===== src/rtl/iiq_pkg.sv =====
// Shared integer-issue-queue definitions: entry layout and sizing used by the
// shift queue, the dispatch stage and the issue-select controller.
package iiq_pkg;

   localparam int IIQ_N_ENTRIES     = 8;
   localparam int ROB_TAG_WIDTH     = 6;
   localparam int IIQ_PAYLOAD_WIDTH = 16;
   localparam int IIQ_N_CDB         = 2;
   localparam int IIQ_TAG_WIDTH     = ROB_TAG_WIDTH;
   localparam int IIQ_ENTRY_WIDTH   = 2 * (1 + IIQ_TAG_WIDTH) + IIQ_PAYLOAD_WIDTH;

   typedef struct packed {
      logic                         src1_rdy;
      logic [IIQ_TAG_WIDTH-1:0]     src1_tag;
      logic                         src2_rdy;
      logic [IIQ_TAG_WIDTH-1:0]     src2_tag;
      logic [IIQ_PAYLOAD_WIDTH-1:0] payload;
   } iiq_entry_t;

   // Returns the entry with the requested ready bits forced high.
   function automatic iiq_entry_t iiq_set_ready(iiq_entry_t e, logic set1, logic set2);
      iiq_entry_t r;
      r          = e;
      r.src1_rdy = e.src1_rdy | set1;
      r.src2_rdy = e.src2_rdy | set2;
      return r;
   endfunction

endpackage


===== src/rtl/prio_enc_lsb.sv =====
// Lowest-set-bit one-hot picker; an all-zero request yields an all-zero grant.
module prio_enc_lsb #(
   parameter int N = 4
) (
   input  logic [N-1:0] i_req,
   output logic [N-1:0] o_grant
);

   // Two's-complement isolate: req & -req keeps only the lowest set bit.
   assign o_grant = i_req & (~i_req + N'(1));

endmodule


===== src/rtl/iiq_issue_select.sv =====
// IIQ consumer: CDB wakeup of queued operands, oldest-ready select, and the
// valid/ready issue register feeding the integer ALU.
module iiq_issue_select
   import iiq_pkg::*;
#(
   parameter int N_ENTRIES     = IIQ_N_ENTRIES,
   parameter int TAG_WIDTH     = IIQ_TAG_WIDTH,
   parameter int PAYLOAD_WIDTH = IIQ_PAYLOAD_WIDTH,
   parameter int N_CDB         = IIQ_N_CDB,
   parameter int ENTRY_WIDTH   = 2 * (1 + TAG_WIDTH) + PAYLOAD_WIDTH
) (
   input  logic                             clk,
   input  logic                             rst_aL,
   input  logic                             flush,
   input  logic [$clog2(N_ENTRIES):0]       q_count,
   input  logic [N_ENTRIES*ENTRY_WIDTH-1:0] entry_douts,
   output logic                             deq_ready,
   output logic [N_ENTRIES-1:0]             deq_sel_onehot,
   input  logic                             deq_valid,
   input  logic [ENTRY_WIDTH-1:0]           deq_data,
   output logic [N_ENTRIES-1:0]             wr_en,
   output logic [N_ENTRIES*ENTRY_WIDTH-1:0] wr_data,
   input  logic [N_CDB-1:0]                 cdb_valid,
   input  logic [N_CDB*TAG_WIDTH-1:0]       cdb_tag,
   output logic                             iss_valid,
   input  logic                             iss_ready,
   output logic [ENTRY_WIDTH-1:0]           iss_data
);

   // Handshake: the ALU takes iss_data on a cycle where iss_valid & iss_ready;
   // the queue gives up the picked entry on a cycle where deq_ready & deq_valid.

   localparam int EW        = ENTRY_WIDTH;
   localparam int CW        = $clog2(N_ENTRIES) + 1;
   localparam int S1_RDY    = EW - 1;
   localparam int S1_TAG_LO = EW - 1 - TAG_WIDTH;
   localparam int S2_RDY    = TAG_WIDTH + PAYLOAD_WIDTH;
   localparam int S2_TAG_LO = PAYLOAD_WIDTH;

   logic [N_ENTRIES-1:0] w_valid;
   logic [N_ENTRIES-1:0] w_wake1;
   logic [N_ENTRIES-1:0] w_wake2;
   logic [N_ENTRIES-1:0] w_rdy_vec;
   logic [N_ENTRIES-1:0] w_pick;
   logic                 w_slot_free;
   logic                 w_deq;
   logic                 r_iss_valid;
   logic [EW-1:0]        r_iss_data;

   genvar gi, gk;
   for (gi = 0; gi < N_ENTRIES; gi++) begin : g_entry
      logic [EW-1:0]    w_entry;
      logic [EW-1:0]    w_set_mask;
      logic [N_CDB-1:0] w_hit1;
      logic [N_CDB-1:0] w_hit2;

      assign w_entry      = entry_douts[gi*EW +: EW];
      assign w_valid[gi]  = (CW'(gi) < q_count);

      for (gk = 0; gk < N_CDB; gk++) begin : g_cdb
         assign w_hit1[gk] = cdb_valid[gk] &&
            (cdb_tag[gk*TAG_WIDTH +: TAG_WIDTH] == w_entry[S1_TAG_LO +: TAG_WIDTH]);
         assign w_hit2[gk] = cdb_valid[gk] &&
            (cdb_tag[gk*TAG_WIDTH +: TAG_WIDTH] == w_entry[S2_TAG_LO +: TAG_WIDTH]);
      end

      // Only not-yet-ready sources wake; an already-ready source never re-fires wr_en.
      assign w_wake1[gi] = w_valid[gi] & ~w_entry[S1_RDY] & (|w_hit1);
      assign w_wake2[gi] = w_valid[gi] & ~w_entry[S2_RDY] & (|w_hit2);
      assign wr_en[gi]   = w_wake1[gi] | w_wake2[gi];

      assign w_set_mask  = (EW'(w_wake1[gi]) << S1_RDY) | (EW'(w_wake2[gi]) << S2_RDY);
      assign wr_data[gi*EW +: EW] = wr_en[gi] ? (w_entry | w_set_mask) : '0;

      // Select looks at the stored ready bits only, so a wakeup issues one cycle later.
      assign w_rdy_vec[gi] = w_valid[gi] & w_entry[S1_RDY] & w_entry[S2_RDY];
   end

   prio_enc_lsb #(
      .N (N_ENTRIES)
   ) u_pick (
      .i_req   (w_rdy_vec),
      .o_grant (w_pick)
   );

   assign w_slot_free    = ~r_iss_valid | iss_ready;
   assign deq_ready      = w_slot_free & ~flush;
   assign deq_sel_onehot = w_pick & {N_ENTRIES{deq_ready}};
   assign w_deq          = deq_ready & deq_valid;

   always_ff @(posedge clk) begin
      if (!rst_aL) begin
         r_iss_valid <= 1'b0;
         r_iss_data  <= '0;
      end else if (flush) begin
         r_iss_valid <= 1'b0;
      end else if (w_deq) begin
         r_iss_valid <= 1'b1;
         r_iss_data  <= deq_data;
      end else if (iss_ready) begin
         r_iss_valid <= 1'b0;
      end
   end

   assign iss_valid = r_iss_valid;
   assign iss_data  = r_iss_data;

endmodule


===== config.mk =====
export PLATFORM = ihp-sg13g2
export DESIGN_NAME = iiq_issue_select
export DESIGN_NICKNAME = d
export VERILOG_FILES = /design/src/rtl/iiq_pkg.sv /design/src/rtl/prio_enc_lsb.sv /design/src/rtl/iiq_issue_select.sv
export SDC_FILE = /design/constraint.sdc
export NUM_CORES = 1
export LEC_CHECK = 0
export ABC_CLOCK_PERIOD_IN_PS = 1600
export BUFFER_PORTS_ARGS = -buffer_cell sg13g2_buf_2
export CAP_MARGIN = 10
export CORE_MARGIN = 20
export CORE_UTILIZATION = 40
export DETAILED_ROUTE_END_ITERATION = 8
export PLACE_DENSITY_LB_ADDON = 0.15
export SETUP_SLACK_MARGIN = 0.05
export SYNTH_ARGS = -nofsm -noshare
export SYNTH_HDL_FRONTEND = slang
export SYNTH_SLANG_ARGS = --single-unit

===== constraint.sdc =====
create_clock -name clk -period 1.6 [get_ports clk]
set_input_delay 0.4 -clock clk [delete_from_list [all_inputs] [get_ports clk]]
set_output_delay 0.4 -clock clk [all_outputs]
set_load 0.02 [all_outputs]

===== ihp-sg13g2_excerpts/config.mk =====
# Excerpt of ihp-sg13g2/config.mk
# A value set with ?= is a default, which the design's own settings replace.
export DONT_USE_CELLS += \
sg13g2_lgcp_1 \
sg13g2_sighold \
sg13g2_slgcp_1 \
sg13g2_dfrbp_2
export CORE_MARGIN ?= 17.5
export PLACE_DENSITY ?= 0.65
export MIN_ROUTING_LAYER    ?= Metal2
export MAX_ROUTING_LAYER    ?= Metal5

===== ihp-sg13g2_excerpts/tech.lef =====
# Excerpt of ihp-sg13g2/lef/sg13g2_tech.lef
LAYER Metal2
  TYPE ROUTING ;
  DIRECTION VERTICAL ;
  PITCH 0.48 ;
  WIDTH 0.20 ;
END Metal2
LAYER Metal3
  TYPE ROUTING ;
  DIRECTION HORIZONTAL ;
  PITCH 0.42 ;
  WIDTH 0.20 ;
END Metal3
LAYER Metal4
  TYPE ROUTING ;
  DIRECTION VERTICAL ;
  PITCH 0.48 ;
  WIDTH 0.20 ;
END Metal4
LAYER Metal5
  TYPE ROUTING ;
  DIRECTION HORIZONTAL ;
  PITCH 0.42 ;
  WIDTH 0.20 ;
END Metal5
# Excerpt of ihp-sg13g2/lef/sg13g2_stdcell.lef
SITE CoreSite
  CLASS CORE ;
  SIZE 0.48 BY 3.78 ;
END CoreSite

===== ihp-sg13g2_excerpts/setRC.tcl =====
# Excerpt of ihp-sg13g2/setRC.tcl
# Resistance in kohm and capacitance in pF, per um of wire. Final timing uses extracted values instead.
set_layer_rc -layer Metal2 -resistance 2.53519E-03 -capacitance 1.69121E-04
set_layer_rc -layer Metal3 -resistance 1.54329E-03 -capacitance 1.82832E-04
set_layer_rc -layer Metal4 -resistance 6.31424E-04 -capacitance 1.66454E-04
set_layer_rc -layer Metal5 -resistance 6.84051E-04 -capacitance 8.57431E-05
set_wire_rc -signal -resistance 2.07259E-03 -capacitance 1.73072E-04
set_wire_rc -clock -resistance 2.48603E-03 -capacitance 1.44812E-04

===== ihp-sg13g2_excerpts/cells.lib =====
/* An excerpt, not the whole library; the values are those that the flow read. Cells: for some kinds
   of gate, the type with the most instances after synthesis of the first run. It also covers part
   of the worst setup path after layout of the first run. Some of that path's arcs have their delay
   table, in full. The other tables are samples, cut to their first index points. Other cells,
   attributes and tables are omitted. */
/* ihp-sg13g2/lib/sg13g2_stdcell_typ_1p20V_25C.lib */
library (sg13g2_stdcell_typ_1p20V_25C) {
  delay_model : table_lookup;
  capacitive_load_unit (1,pf);
  leakage_power_unit : "1pW";
  time_unit : "1ns";
  voltage_unit : "1V";
  input_threshold_pct_fall : 50;
  input_threshold_pct_rise : 50;
  nom_temperature : 25;
  nom_voltage : 1.2;
  output_threshold_pct_fall : 50;
  output_threshold_pct_rise : 50;
  slew_lower_threshold_pct_fall : 20;
  slew_lower_threshold_pct_rise : 20;
  slew_upper_threshold_pct_fall : 80;
  slew_upper_threshold_pct_rise : 80;
  operating_conditions (sg13g2_stdcell_typ_1p20V_25C) {
    process : 1;
    temperature : 25;
    voltage : 1.2;
  }
  power_lut_template (POWER_7x7ds1) {
    variable_1 : input_transition_time;
    variable_2 : total_output_net_capacitance;
  }
  lu_table_template (TIMING_DELAY_7x7ds1) {
    variable_1 : input_net_transition;
    variable_2 : total_output_net_capacitance;
  }
  cell (sg13g2_a21oi_1) {
    area : 9.072;
    cell_leakage_power : 114.477;
    pin (Y) {
      direction : "output";
      function : "!((A1*A2)+B1)";
      internal_power () {
        related_pin : "B1";
        rise_power (POWER_7x7ds1) {
          index_1 ("0.0186, 0.0966, 0.174");
          index_2 ("0.001, 0.0234");
          values ( \
            "0.00220478, 0.00264468", \
            "0.00214634, 0.00240001", \
            "0.00229774, 0.00232475" \
          );
        }
      }
    }
    pin (A1) {
      direction : "input";
      capacitance : 0.00301392;
    }
    pin (A2) {
      direction : "input";
      capacitance : 0.00304949;
    }
    pin (B1) {
      direction : "input";
      capacitance : 0.00287829;
    }
  }
  cell (sg13g2_buf_4) {
    area : 14.5152;
    cell_leakage_power : 337.354;
    pin (X) {
      direction : "output";
      function : "A";
    }
    pin (A) {
      direction : "input";
      capacitance : 0.00370215;
    }
  }
  cell (sg13g2_inv_1) {
    area : 5.4432;
    cell_leakage_power : 63.0032;
    pin (Y) {
      direction : "output";
      function : "!(A)";
    }
    pin (A) {
      direction : "input";
      capacitance : 0.00286745;
    }
  }
  cell (sg13g2_nand2_1) {
    area : 7.2576;
    cell_leakage_power : 81.2456;
    pin (Y) {
      direction : "output";
      function : "!(A*B)";
    }
    pin (A) {
      direction : "input";
      capacitance : 0.00288593;
    }
    pin (B) {
      direction : "input";
      capacitance : 0.00297812;
    }
  }
  cell (sg13g2_o21ai_1) {
    area : 9.072;
    pin (Y) {
      direction : "output";
      function : "!((A1+A2)*B1)";
      timing () {
        related_pin : "A1";
        timing_sense : negative_unate;
        timing_type : combinational;
        cell_fall (TIMING_DELAY_7x7ds1) {
          index_1 ("0.0186, 0.0966, 0.174, 0.3294, 0.6408, 1.263, 2.5074");
          index_2 ("0.001, 0.0234, 0.039, 0.0648, 0.108, 0.18, 0.3");
          values ( \
            "0.0463427, 0.141384, 0.206096, 0.312835, 0.491527, 0.788969, 1.28459", \
            "0.0732122, 0.176555, 0.241735, 0.348663, 0.527427, 0.824863, 1.32033", \
            "0.089886, 0.206298, 0.274053, 0.382101, 0.560917, 0.858647, 1.35448", \
            "0.11147, 0.254549, 0.329951, 0.444608, 0.626838, 0.925009, 1.42063", \
            "0.137592, 0.328458, 0.419869, 0.550991, 0.749079, 1.05726, 1.55546", \
            "0.166737, 0.433131, 0.552685, 0.716619, 0.949946, 1.29328, 1.81636", \
            "0.199399, 0.565233, 0.732938, 0.954609, 1.25187, 1.66783, 2.264" \
          );
        }
      }
    }
    pin (A1) {
      direction : "input";
      capacitance : 0.00337155;
    }
    pin (A2) {
      direction : "input";
      capacitance : 0.0033406;
    }
    pin (B1) {
      direction : "input";
      capacitance : 0.00320963;
    }
  }
  cell (sg13g2_xnor2_1) {
    area : 14.5152;
    cell_leakage_power : 194.767;
    pin (Y) {
      direction : "output";
      function : "!(A^B)";
      timing () {
        related_pin : "B";
        timing_sense : non_unate;
        timing_type : combinational;
        cell_rise (TIMING_DELAY_7x7ds1) {
          index_1 ("0.0186, 0.0966, 0.174, 0.3294, 0.6408, 1.263, 2.5074");
          index_2 ("0.001, 0.0234, 0.039, 0.0648, 0.108, 0.18, 0.3");
          values ( \
            "0.04714, 0.18021, 0.270233, 0.418857, 0.667403, 1.08137, 1.77114", \
            "0.0754391, 0.216223, 0.306536, 0.455278, 0.70431, 1.11826, 1.80917", \
            "0.0931871, 0.250497, 0.341779, 0.490536, 0.739384, 1.15429, 1.84316", \
            "0.117208, 0.310498, 0.410206, 0.56315, 0.812356, 1.22616, 1.91621", \
            "0.149833, 0.402467, 0.524303, 0.697577, 0.959387, 1.37655, 2.06584", \
            "0.191337, 0.52849, 0.685582, 0.903255, 1.20989, 1.66133, 2.36013", \
            "0.243792, 0.692733, 0.905899, 1.19166, 1.58563, 2.13011, 2.91259" \
          );
        }
      }
      internal_power () {
        related_pin : "B";
        rise_power (POWER_7x7ds1) {
          index_1 ("0.0186, 0.0966, 0.174");
          index_2 ("0.001, 0.0234");
          values ( \
            "0.00795466, 0.0079216", \
            "0.00761747, 0.00777512", \
            "0.00762305, 0.00778906" \
          );
        }
      }
    }
    pin (A) {
      direction : "input";
      capacitance : 0.00562179;
    }
    pin (B) {
      direction : "input";
      capacitance : 0.00508831;
    }
  }
}

# The excerpt's cells in the synthesized netlist of the first run

Cells by type:

| cell type        | number | area (um^2) |
|---|---|---|
| a21oi_1          | 260    | 2358.7 |
| inv_1            | 185    | 1007.0 |
| xnor2_1          | 96     | 1393.5 |
| nand2_1          | 96     | 696.7 |
| buf_4            | 46     | 667.7 |
| o21ai_1          | 30     | 272.2 |
| other types (24) | 340    | 5412.3 |
| all cells        | 1053   | 11808.0 |

# Cell delays on the worst setup path of the routed design of the first run

With extracted wires. A load is pins plus wire; the timer also models wire resistance, so a delay can differ from the table's value at that load.

Kind: input -> output
Input arrival: 0.4000 ns

Arcs:

| cell type | timing arc | transitions  | wire delay to the input (ns) | input slew (ns) | output load (pF) | cell delay (ns) |
|---|---|---|---|---|---|---|
| buf_16    | A -> X     | fall -> fall | 0.0013                       | 0.0027          | 0.0250           | 0.0598 |
| buf_16    | A -> X     | fall -> fall | 0.0003                       | 0.0200          | 0.0443           | 0.0714 |
| buf_16    | A -> X     | fall -> fall | 0.0003                       | 0.0239          | 0.0263           | 0.0700 |
| xnor2_1   | B -> Y     | fall -> rise | 0.0006                       | 0.0210          | 0.0121           | 0.1142 |
| nand4_1   | B -> Y     | rise -> fall | 0.0002                       | 0.1270          | 0.0161           | 0.2316 |
| nor4_2    | D -> Y     | fall -> rise | 0.0003                       | 0.2098          | 0.0128           | 0.1866 |
| o21ai_1   | A1 -> Y    | rise -> fall | 0.0002                       | 0.1820          | 0.0169           | 0.1744 |
| buf_8     | A -> X     | fall -> fall | 0.0004                       | 0.1300          | 0.1118           | 0.1485 |
| buf_16    | A -> X     | fall -> fall | 0.0047                       | 0.0609          | 0.0937           | 0.0982 |
| a21oi_2   | A1 -> Y    | fall -> rise | 0.0043                       | 0.0345          | 0.0413           | 0.1674 |
| buf_8     | A -> X     | rise -> rise | 0.0023                       | 0.1966          | 0.0292           | 0.1348 |

Arrival time: 1.8728 ns
Data required time: 1.2000 ns
Setup slack: -0.6728 ns

==> impl_metrics.tcl, run 1 <==
set metrics [dict create \
    drt-wirelength-per-cell_microns 42.4 \
    worstHoldEndpoint "iss_data[0]" \
    maxCapViolCount 0 \
    syn-cell-area_sq_um 11800 \
    post_drt_via_cell_ratio 6.64 \
    die_h_microns 212 \
    cts-htree-levels 3 \
    clk-insertion-delay-late_ns 0.17 \
    worst_slack_ns -0.673 \
    synthesis.yosys.warnings 1 \
    slew_headroom_pct 90.0 \
    detail_route.drc_violations 0 \
    post-place-cells 1852 \
    clockRootBuffer "sg13g2_buf_8" \
    routed_wl_microns 82400 \
    synth_area_per_cell_sq_um 11.2 \
    finalPower_mw 3.56 \
    die_w_microns 212 \
    finalMaxSlewViolations 0 \
    fanout_violations 0 \
    timing.hold.worst_path_depth 2 \
    nNetsFinal 2239 \
    worst_r2r_endpoint "iss_data[4]" \
    clock_path_buffers 2 \
    final.period_utilization_pct 142 \
    placedInstanceArea_sq_um 20500 \
    clock_tree_from_tritoncts "built" \
    netlist_instances 1053 \
    ios 581 \
    period_needed_ns 2.27 \
    routed-via-count 12907 \
    aggregate_global_route_resource_usage_pct 19.7 \
    fin_tns_setup_ns -113.38 \
    critPathKind "in -> out" \
    timing.hold.ws_ns 0.311 \
    core_region_area_sq_um 28500 \
    worstSetupEndpointType "output port" \
    first_global_vias 11122 \
    grt_first_pass_wirelength_microns 97800 \
    grt_max_degree 9 \
    clock-sinks 31 \
    detailedPlacementHpwl_microns 46600 \
    numCtsBuffers 9 \
    ant_nets 0 \
    finish.cell_count_without_fillers 1945 \
    worst_pin_slew_ns 0.250 \
    detailed_routing_iteration_count_for_the_pre_antenna_repair_pass 5 \
    r2r.worst_path.cells 8 \
    first_iter_violations 1437 \
    power_density_nw_per_um2 132 \
    rows 44 \
    clk_pin_slew_worst_paths_ns 0.02 \
    run_status "finished with violations" \
    worstPathRequired_ns 1.20 \
    violations "negative setup slack" \
    global_route.overflow_total 0 \
    holdBufCountCts 0 \
    pre_cts_slack_ns -0.430 \
    setup_viol 256 \
    min-delay-start "iss_data[0]" \
    layout-area-overhead-vs-synth_pct 128 \
    final_area_sq_um 27000 \
    final_util_pct 94.6 \
    total_of_flip_flops_plus_latches_after_synthesis 31 \
    layout-drive-gt1-share_pct 53.4 \
    initial_core_util_pct 41.4 \
    worst_setup_path_startpoint "cdb_tag[1]" \
    peakVddDrop_mv 2.88 \
    layout.cells.most_common "sg13g2_buf_2" \
    r2r_setup_slack_ns 0.32 \
    finalWeightedCongestion 0.675 \
    final_cell_mix "414 x sg13g2_buf_2, 268 x sg13g2_buf_8, 229 x sg13g2_a21oi_2" \
    yosys.cell_types.count 30 \
    hold_viol_final 0 \
    grt_antenna_before_repair 0 \
    max_freq_mhz 440 \
    worstSetupStartpointType "input pin" \
    ys_seq_area_share_pct 12.9 \
    crit_path_max_fanout 8 \
    critical_path_data_arrival_time_ns 1.87 \
    die_area_sq_um 44900 \
    timing.rr.start "iss_valid" \
    ant_diodes 0 \
    clock-skew-final_ns 0.00317 \
    port-buffer-count 580 \
    nWellTaps 0 \
    p_leak_nw 569 \
    timing.hold.worst.class "reg -> reg" \
    rsz0062_at_grt "yes" \
]
==> where the power goes <==
part           total (mW)  internal [mW]  switching (mW)
combinational        1.80          0.880           0.918
sequential           1.11           1.09          0.0139
clock               0.652          0.414           0.238
==> registers in the layout, summed over array words and instances, names as in the netlist <==
register and cells:
iss_data 30, iss_valid 1
==> kinds of logic after synthesis <==
logic type | count (synthesis) | synth area share, %
xor gates and xnor gates | 192 | 23.6
AOI/OAI and AO/OA | 292 | 22.5
and+or+nand+nor | 241 | 18.3
other | 1 | 0.0615
DFF | 31 | 12.9
buffers and inverters | 296 | 22.7
==> how the worst max path moves through the flow <==
stage                         to  slack [ns]  cells after the start
3_3_place_gp         wr_data[92]       -0.39                     10
4_1_cts        deq_sel_onehot[6]       -0.33                      8
5_1_grt             wr_data[122]       -0.67                     11
6_report            wr_data[122]       -0.67                     11
3_5_place_dp         wr_data[17]       -0.43                     10
2_1_floorplan  deq_sel_onehot[6]       -0.07                      6
==> cells in the mapped netlist (all sizes together) <==
master	number	area, sq um
inv	185	1010
a21oi	260	2360
o21ai	30	272
nand3b	3	38.1
nor2b	2	18.1
nor2	21	156
and2	5	45.4
tiehi	1	7.26
nand2	96	697
nor4	30	348
nand3	3	27.2
xnor2	96	1390
dfrbpq	31	1520
and4	6	88.9
a22oi	2	21.7
nand2b	30	272
buf	111	1670
nor3	8	72.6
nand4	29	316
or2	4	36.3
xor2	96	1390
or3	3	38.1
and3	1	12.7
==> metal layers <==
layer / global-route usage, % / wire (microns) / vias to the layer above
Metal1: - / - / 5129
Metal2: 50.2 / 36100 / 6202
Metal3: 28.3 / 32600 / 1513
Metal4: 3.24 / 13400 / 63
Metal5: 0 / 371 / -
==> critical path: stages <==
cell and delay (ns):
sg13g2_buf_16 0.06, sg13g2_buf_16 0.07, sg13g2_buf_16 0.07, sg13g2_xnor2_1 0.11, sg13g2_nand4_1 0.23, sg13g2_nor4_2 0.19, sg13g2_o21ai_1 0.17, sg13g2_buf_8 0.15
sg13g2_buf_16 0.10, sg13g2_a21oi_2 0.17, sg13g2_buf_8 0.13
==> area by class of cell <==
class | instances | area [sq um]
Multi-Input combinational cell | 725 | 9180
Sequential cell | 31 | 1520
Clock inverter | 1 | 5.44
Timing Repair Buffer | 963 | 14800
Clock buffer | 9 | 212
Tie cell | 31 | 225
Inverter | 185 | 1010
Fill cell | 506 | 1550
==> repair_timing <==
item / in CTS / in global routing
resized for setup: 344 / 94
endpoints found under the setup margin: 256 / 256
cloned: 0 / 0
pin swaps: 166 / 76
setup buffers: 51 / 36
Note: power is estimated with default switching activity, not from simulation.
==> run 2, diff against run 1 <==
RECOVER_POWER = 100   (was unset)
==> run 2 against run 1 <==
Against the previous run:
- the flow still finishes with violations (negative setup slack)
- count of clock-buffer cells in the layout stayed put
- hold slack worse by 0.0027 ns
- wire length hardly changed
- flip-flop and latch count stayed put
- combinational power hardly changed
- sequential share of layout area hardly changed
- clock power hardly changed
- sequential power hardly changed
- via count is 0.24% higher
- utilization is 0.34 points lower
- first-iteration DRC count is 2.6% higher
- clock skew is 0.00069 ns higher
- critical path type unchanged
- critical endpoint unchanged
- highest routed layer unchanged
==> impl_metrics.tcl, run 2 (same netlist as run 1, synthesis figures left out) <==
set metrics [dict create \
    layout-drive-gt1-share_pct 51.5 \
    initial_core_util_pct 41.4 \
    clockRootBuffer "sg13g2_buf_8" \
    final.period_utilization_pct 142 \
    hold_viol_final 0 \
    clock-sinks 31 \
    numCtsBuffers 9 \
    period_needed_ns 2.27 \
    pre_cts_slack_ns -0.430 \
    aggregate_global_route_resource_usage_pct 19.7 \
    worst_slack_ns -0.667 \
    maxCapViolCount 0 \
    violations "negative setup slack" \
    peakVddDrop_mv 4.58 \
    max_freq_mhz 441 \
    layout.cells.most_common "sg13g2_buf_2" \
    grt_first_pass_wirelength_microns 97800 \
    routed_wl_microns 82400 \
    die_h_microns 212 \
    first_global_vias 11122 \
    timing.hold.worst.class "reg -> reg" \
    crit_slowest_cell "sg13g2_nand4_1" \
    worstPathRequired_ns 1.20 \
    power.clock.fraction_pct 18.4 \
    port-buffer-count 580 \
    finish.cell_count_without_fillers 1945 \
    core_region_area_sq_um 28500 \
    worst_r2r_endpoint "iss_data[10]" \
    drt-wirelength-per-cell_microns 42.4 \
    critical_path_endpoint "wr_data[122]" \
    global_route.overflow_total 0 \
    post_drt_via_cell_ratio 6.65 \
    worst_pin_slew_ns 0.245 \
    cts-htree-levels 3 \
    worstSetupStartpointType "input pin" \
    final_cell_mix "381 x sg13g2_buf_2, 266 x sg13g2_buf_8, 241 x sg13g2_buf_1" \
    p_leak_nw 567 \
    sw_frac_of_total_pct 33.0 \
    detailed_routing_iteration_count_for_the_pre_antenna_repair_pass 5 \
    die_w_microns 212 \
    worstSetupEndpointType "output port" \
    nNetsFinal 2239 \
    clk_pin_slew_worst_paths_ns 0.02 \
    nWellTaps 0 \
    holdBufCountCts 0 \
    grt_max_degree 9 \
    r2r.worst_path.cells 8 \
    setup_viol 256 \
    detail_route.drc_violations 0 \
    ant_nets 0 \
    slew_headroom_pct 90.2 \
    worst_path_most_repeated_cell "sg13g2_buf_16" \
    largest_register_ffs 30 \
    crit_cells 11 \
    internal_power_mw 2.37 \
    timing.hold.ws_ns 0.308 \
    grt_antenna_before_repair 0 \
    first_iter_violations 1474 \
    critical_path.max_stage_delay_ns 0.23 \
    clk-insertion-delay-late_ns 0.17 \
    rsz0062_at_grt "yes" \
    pwr-share-comb_pct 50.4 \
    layout-area-overhead-vs-synth_pct 127 \
    ant_diodes 0 \
    finalWeightedCongestion 0.675 \
    timing.rr.start "iss_valid" \
    post-place-cells 1852 \
    power_density_nw_per_um2 132 \
    ios 581 \
    worst_path_dominant_cell_family "buffers and inverters" \
    run_status "finished with violations" \
    critPathKind "in -> out" \
    cp_num_buf_inv 6 \
    critical_path.cell_chain "buf_16 > buf_16 > buf_16 > xnor2_1 > nand4_1 > nor4_2 > o21ai_1 > buf_8 > buf_16 > a21oi_2 > buf_8" \
    rows 44 \
    fanout_violations 0 \
    clock-skew-final_ns 0.00387 \
    crit_path_max_fanout 8 \
    power_frac_seq_pct 31.2 \
    die_area_sq_um 44900 \
    detailedPlacementHpwl_microns 46600 \
    finalMaxSlewViolations 0 \
    r2r_setup_slack_ns 0.18 \
    worst_setup_path_startpoint "cdb_tag[1]" \
    clock_path_buffers 2 \
    clock_tree_from_tritoncts "built" \
    p_switching_mw 1.17 \
    critical_path_data_arrival_time_ns 1.87 \
    routed-via-count 12938 \
]
## run 2: cell types whose count changed in the layout (fill, tap and decap cells not counted)
cell | before | now
sg13g2_buf_1 | 206 | 241
sg13g2_buf_8 | 268 | 266
sg13g2_buf_2 | 414 | 381
sg13g2_nor2_1 | 17 | 18
sg13g2_nor2_2 | 4 | 3
## run 2: layout make-up
type,instances,area (sq um)
Multi-Input combinational cell,725,9180
Clock buffer,9,212
Tie cell,31,225
Clock inverter,1,5.44
Timing Repair Buffer,963,14700
Inverter,185,1010
Sequential cell,31,1520
Fill cell,536,1640
## run 2: stage by stage
stage | TNS [ns] | power (mW) | cell area, sq um | utilization [%]
after floorplan | -9.76 | 1.85 | 14500 | -
after CTS | -59.11 | 3.27 | 25600 | 90.0
after global placement | -82.75 | 2.36 | 20500 | 72.0
after detailed placement | -86.75 | 2.39 | 20500 | 72.0
after global routing | -123.93 | 3.63 | 26900 | 94.2
final | -112.94 | 3.54 | 26900 | 94.2
## run 2: worst min-delay path by stage
stage	depth (start not counted)	to	slack (ns)	start
after floorplan	2	iss_data[0]	0.34	iss_data[0]
after global placement	2	iss_data[12]	0.29	iss_data[12]
after detailed placement	2	iss_data[9]	0.30	iss_data[9]
after CTS	2	iss_data[26]	0.31	iss_data[26]
after global routing	2	iss_data[0]	0.32	iss_data[0]
final	2	iss_data[0]	0.31	iss_data[0]
## run 2: power groups by stage
stage	clock network (mW)	logic, mW	registers, mW
finish	0.651	1.79	1.11
global route	0.686	1.84	1.11
CTS	0.639	1.52	1.10
detailed placement	0	1.28	1.11
global placement	0	1.25	1.11
floorplan	0	0.725	1.13
## run 2: worst register-to-register path, stage by stage, from the launching register on
cell,delay (ns)
sg13g2_dfrbpq_1,0.17
sg13g2_nor2b_1,0.08
sg13g2_nor2_1,0.13
sg13g2_buf_1,0.16
sg13g2_and2_1,0.13
sg13g2_buf_1,0.17
sg13g2_buf_1,0.20
sg13g2_nand2_1,0.10
sg13g2_a21oi_1,0.13
## run 2: routing by layer
layer	routed length, microns	share of wire, %	vias to the layer above	track usage, %
Metal5	435	0.53	-	0
Metal3	32500	40	1453	28.3
Metal1	-	-	5124	-
Metal4	12800	15	80	3.24
Metal2	36600	44	6281	50.2
## run 2: timing repair
item | CTS | global route
gates cloned | 0 | 0
endpoints found under the setup margin | 256 | 256
resized for setup | 344 | 94
pin swaps | 166 | 76
hold endpoints to repair | 0 | 0
setup buffers | 51 | 36
==> run 3, diff against run 2 <==
ABC_CLOCK_PERIOD_IN_PS = 2500   (was 1600)
CORE_MARGIN = unset   (was 20)
clock period = 2.5 ns   (was 1.6 ns; I/O delays follow)
==> run 3 against run 2 <==
Against the previous run:
- the run now ends clean
- largest power group unchanged
- register-to-register slack improved by 0.91 ns
- highest routed layer is now Metal4
- critical path depth fell by 1
- critical endpoint is now wr_data[141]
- flip-flop and latch count did not move
- wire length decreased by 42%
- combinational power decreased by 58%
- utilization is 32 points lower
- count of clock-buffer cells in the layout stayed put
- final area fell by 32%
- sequential share of layout area rose by 2.7 points
- worst setup slack gained 0.76 ns
- largest cell class is now multi-input combinational cells
- power fell by 48%
- first-iteration DRC count fell by 73%
==> impl_metrics.tcl, run 3 (same netlist as run 1, synthesis figures left out) <==
set metrics [dict create \
    run_status "complete, no violations" \
    placedInstanceArea_sq_um 17100 \
    n_fill_cell 1735 \
    worstSetupEndpointType "output port" \
    r2r_setup_slack_ns 1.09 \
    clk_pin_slew_worst_paths_ns 0.02 \
    layout-drive-gt1-share_pct 36.5 \
    grt_first_pass_wirelength_microns 65900 \
    global_route.overflow_total 0 \
    grt_antenna_before_repair 0 \
    finalMaxSlewViolations 0 \
    clockRootBuffer "sg13g2_buf_8" \
    fin_tns_setup_ns 0 \
    holdBufCountCts 0 \
    finalPower_mw 1.86 \
    finalWeightedCongestion 0.678 \
    ant_nets 0 \
    power_density_nw_per_um2 102 \
    layout-area-overhead-vs-synth_pct 54.3 \
    aggregate_global_route_resource_usage_pct 13.7 \
    slew_headroom_pct 89.2 \
    routed_wl_microns 47600 \
    routed-via-count 9060 \
    drt-wirelength-per-cell_microns 27.1 \
    maxCapViolCount 0 \
    critPathKind "in -> out" \
    p_leak_nw 794 \
    first_iter_violations 394 \
    die_h_microns 207 \
    timing.hold.worst.class "reg -> reg" \
    grt_max_degree 9 \
    worstSetupStartpointType "input pin" \
    fanout_violations 0 \
    critical_path_data_arrival_time_ns 1.78 \
    pre_cts_slack_ns -0.0848 \
    final_cell_mix "538 x sg13g2_buf_2, 249 x sg13g2_a21oi_1, 186 x sg13g2_inv_1" \
    final_area_sq_um 18200 \
    setup_viol 0 \
    worst_slack_ns 0.0916 \
    routed-wl-metal3_microns 22900 \
    crit_path_max_fanout 8 \
    rows 45 \
    largest_register_ffs 30 \
    clock-skew-final_ns 0.00236 \
    initial_core_util_pct 40.5 \
    die_w_microns 207 \
    worst_pin_slew_ns 0.272 \
    multi_input_area_sq_um 7810 \
    seq_area_sq_um 1520 \
    hold_viol_final 0 \
    dr_wl_metal4_microns 1570 \
    peakVddDrop_mv 1.63 \
    numCtsBuffers 9 \
    detailed_routing_iteration_count_for_the_pre_antenna_repair_pass 5 \
    final_util_pct 62.5 \
    max_freq_mhz 415 \
    final.period_utilization_pct 96.3 \
    die_area_sq_um 42800 \
    clk-insertion-delay-late_ns 0.17 \
    nNetsFinal 2048 \
    clock_path_buffers 2 \
    port-buffer-count 580 \
    layout.cells.most_common "sg13g2_buf_2" \
    post_drt_via_cell_ratio 5.17 \
    cts-htree-levels 3 \
    ios 581 \
    core_region_area_sq_um 29100 \
    detailedPlacementHpwl_microns 41400 \
    wirelength_metal2_microns 23100 \
    ant_diodes 0 \
    clock_tree_from_tritoncts "built" \
    rsz0062_at_grt "yes" \
    period_needed_ns 2.41 \
    clock-sinks 31 \
    worstPathRequired_ns 1.88 \
    detail_route.drc_violations 0 \
    nWellTaps 0 \
    first_global_vias 9076 \
]
[run 3: changes by cell type in the layout (fill, tap and decap cells not counted), sizes merged]
cell,previous run,this run
buf,972,781
[run 3: stage by stage]
stage / cells / hold WS, ns
floorplan: 1083 / 0.343
global placement: 1703 / 0.293
detailed placement: 1703 / 0.299
CTS: 1720 / 0.306
global route: 1754 / 0.322
finish: 1754 / 0.303
[run 3: metal layers]
layer / vias up / GRT usage, % / share of wire [%]
Metal1: 4724 / - / -
Metal2: 4122 / 31.7 / 49
Metal3: 214 / 23.8 / 48
Metal4: 0 / 0 / 3.3
Metal5: - / 0 / 0
[run 3: final cells by class]
cell class	instances	share of cell area (%)
clock buffers	9	1.16
flip-flops and latches	31	8.33
repair buffers	772	40.9
tie cells	31	1.23
inverters	185	5.53
multi-input cells	725	42.9
clock inverters	1	0.0299
[run 3: final timing paths]
path               start           end  depth (start not counted)
max           cdb_tag[8]  wr_data[141]                         10
min          iss_data[6]   iss_data[6]                          2
max reg2reg    iss_valid   iss_data[2]                          8
min reg2reg  iss_data[6]   iss_data[6]                          2
[run 3: power breakdown]
part	switching (mW)	internal, mW	total [mW]
logic	0.380	0.368	0.748
clock network	0.140	0.264	0.405
registers	0.00662	0.699	0.706
[run 3: what timing repair did]
item | 4_1_cts | 5_1_grt
gates resized for setup | 16 | 80
setup buffers | 7 | 34
setup endpoints to repair | 160 | 218
pin swaps | 9 | 32
[run 3: worst max-delay path: stages]
cell and delay (ns):
sg13g2_buf_2 0.07, sg13g2_buf_4 0.14, sg13g2_xnor2_1 0.11, sg13g2_nand4_1 0.14, sg13g2_nor4_1 0.14, sg13g2_o21ai_1 0.12, sg13g2_buf_2 0.13, sg13g2_buf_4 0.10
sg13g2_a21oi_1 0.09, sg13g2_buf_2 0.13
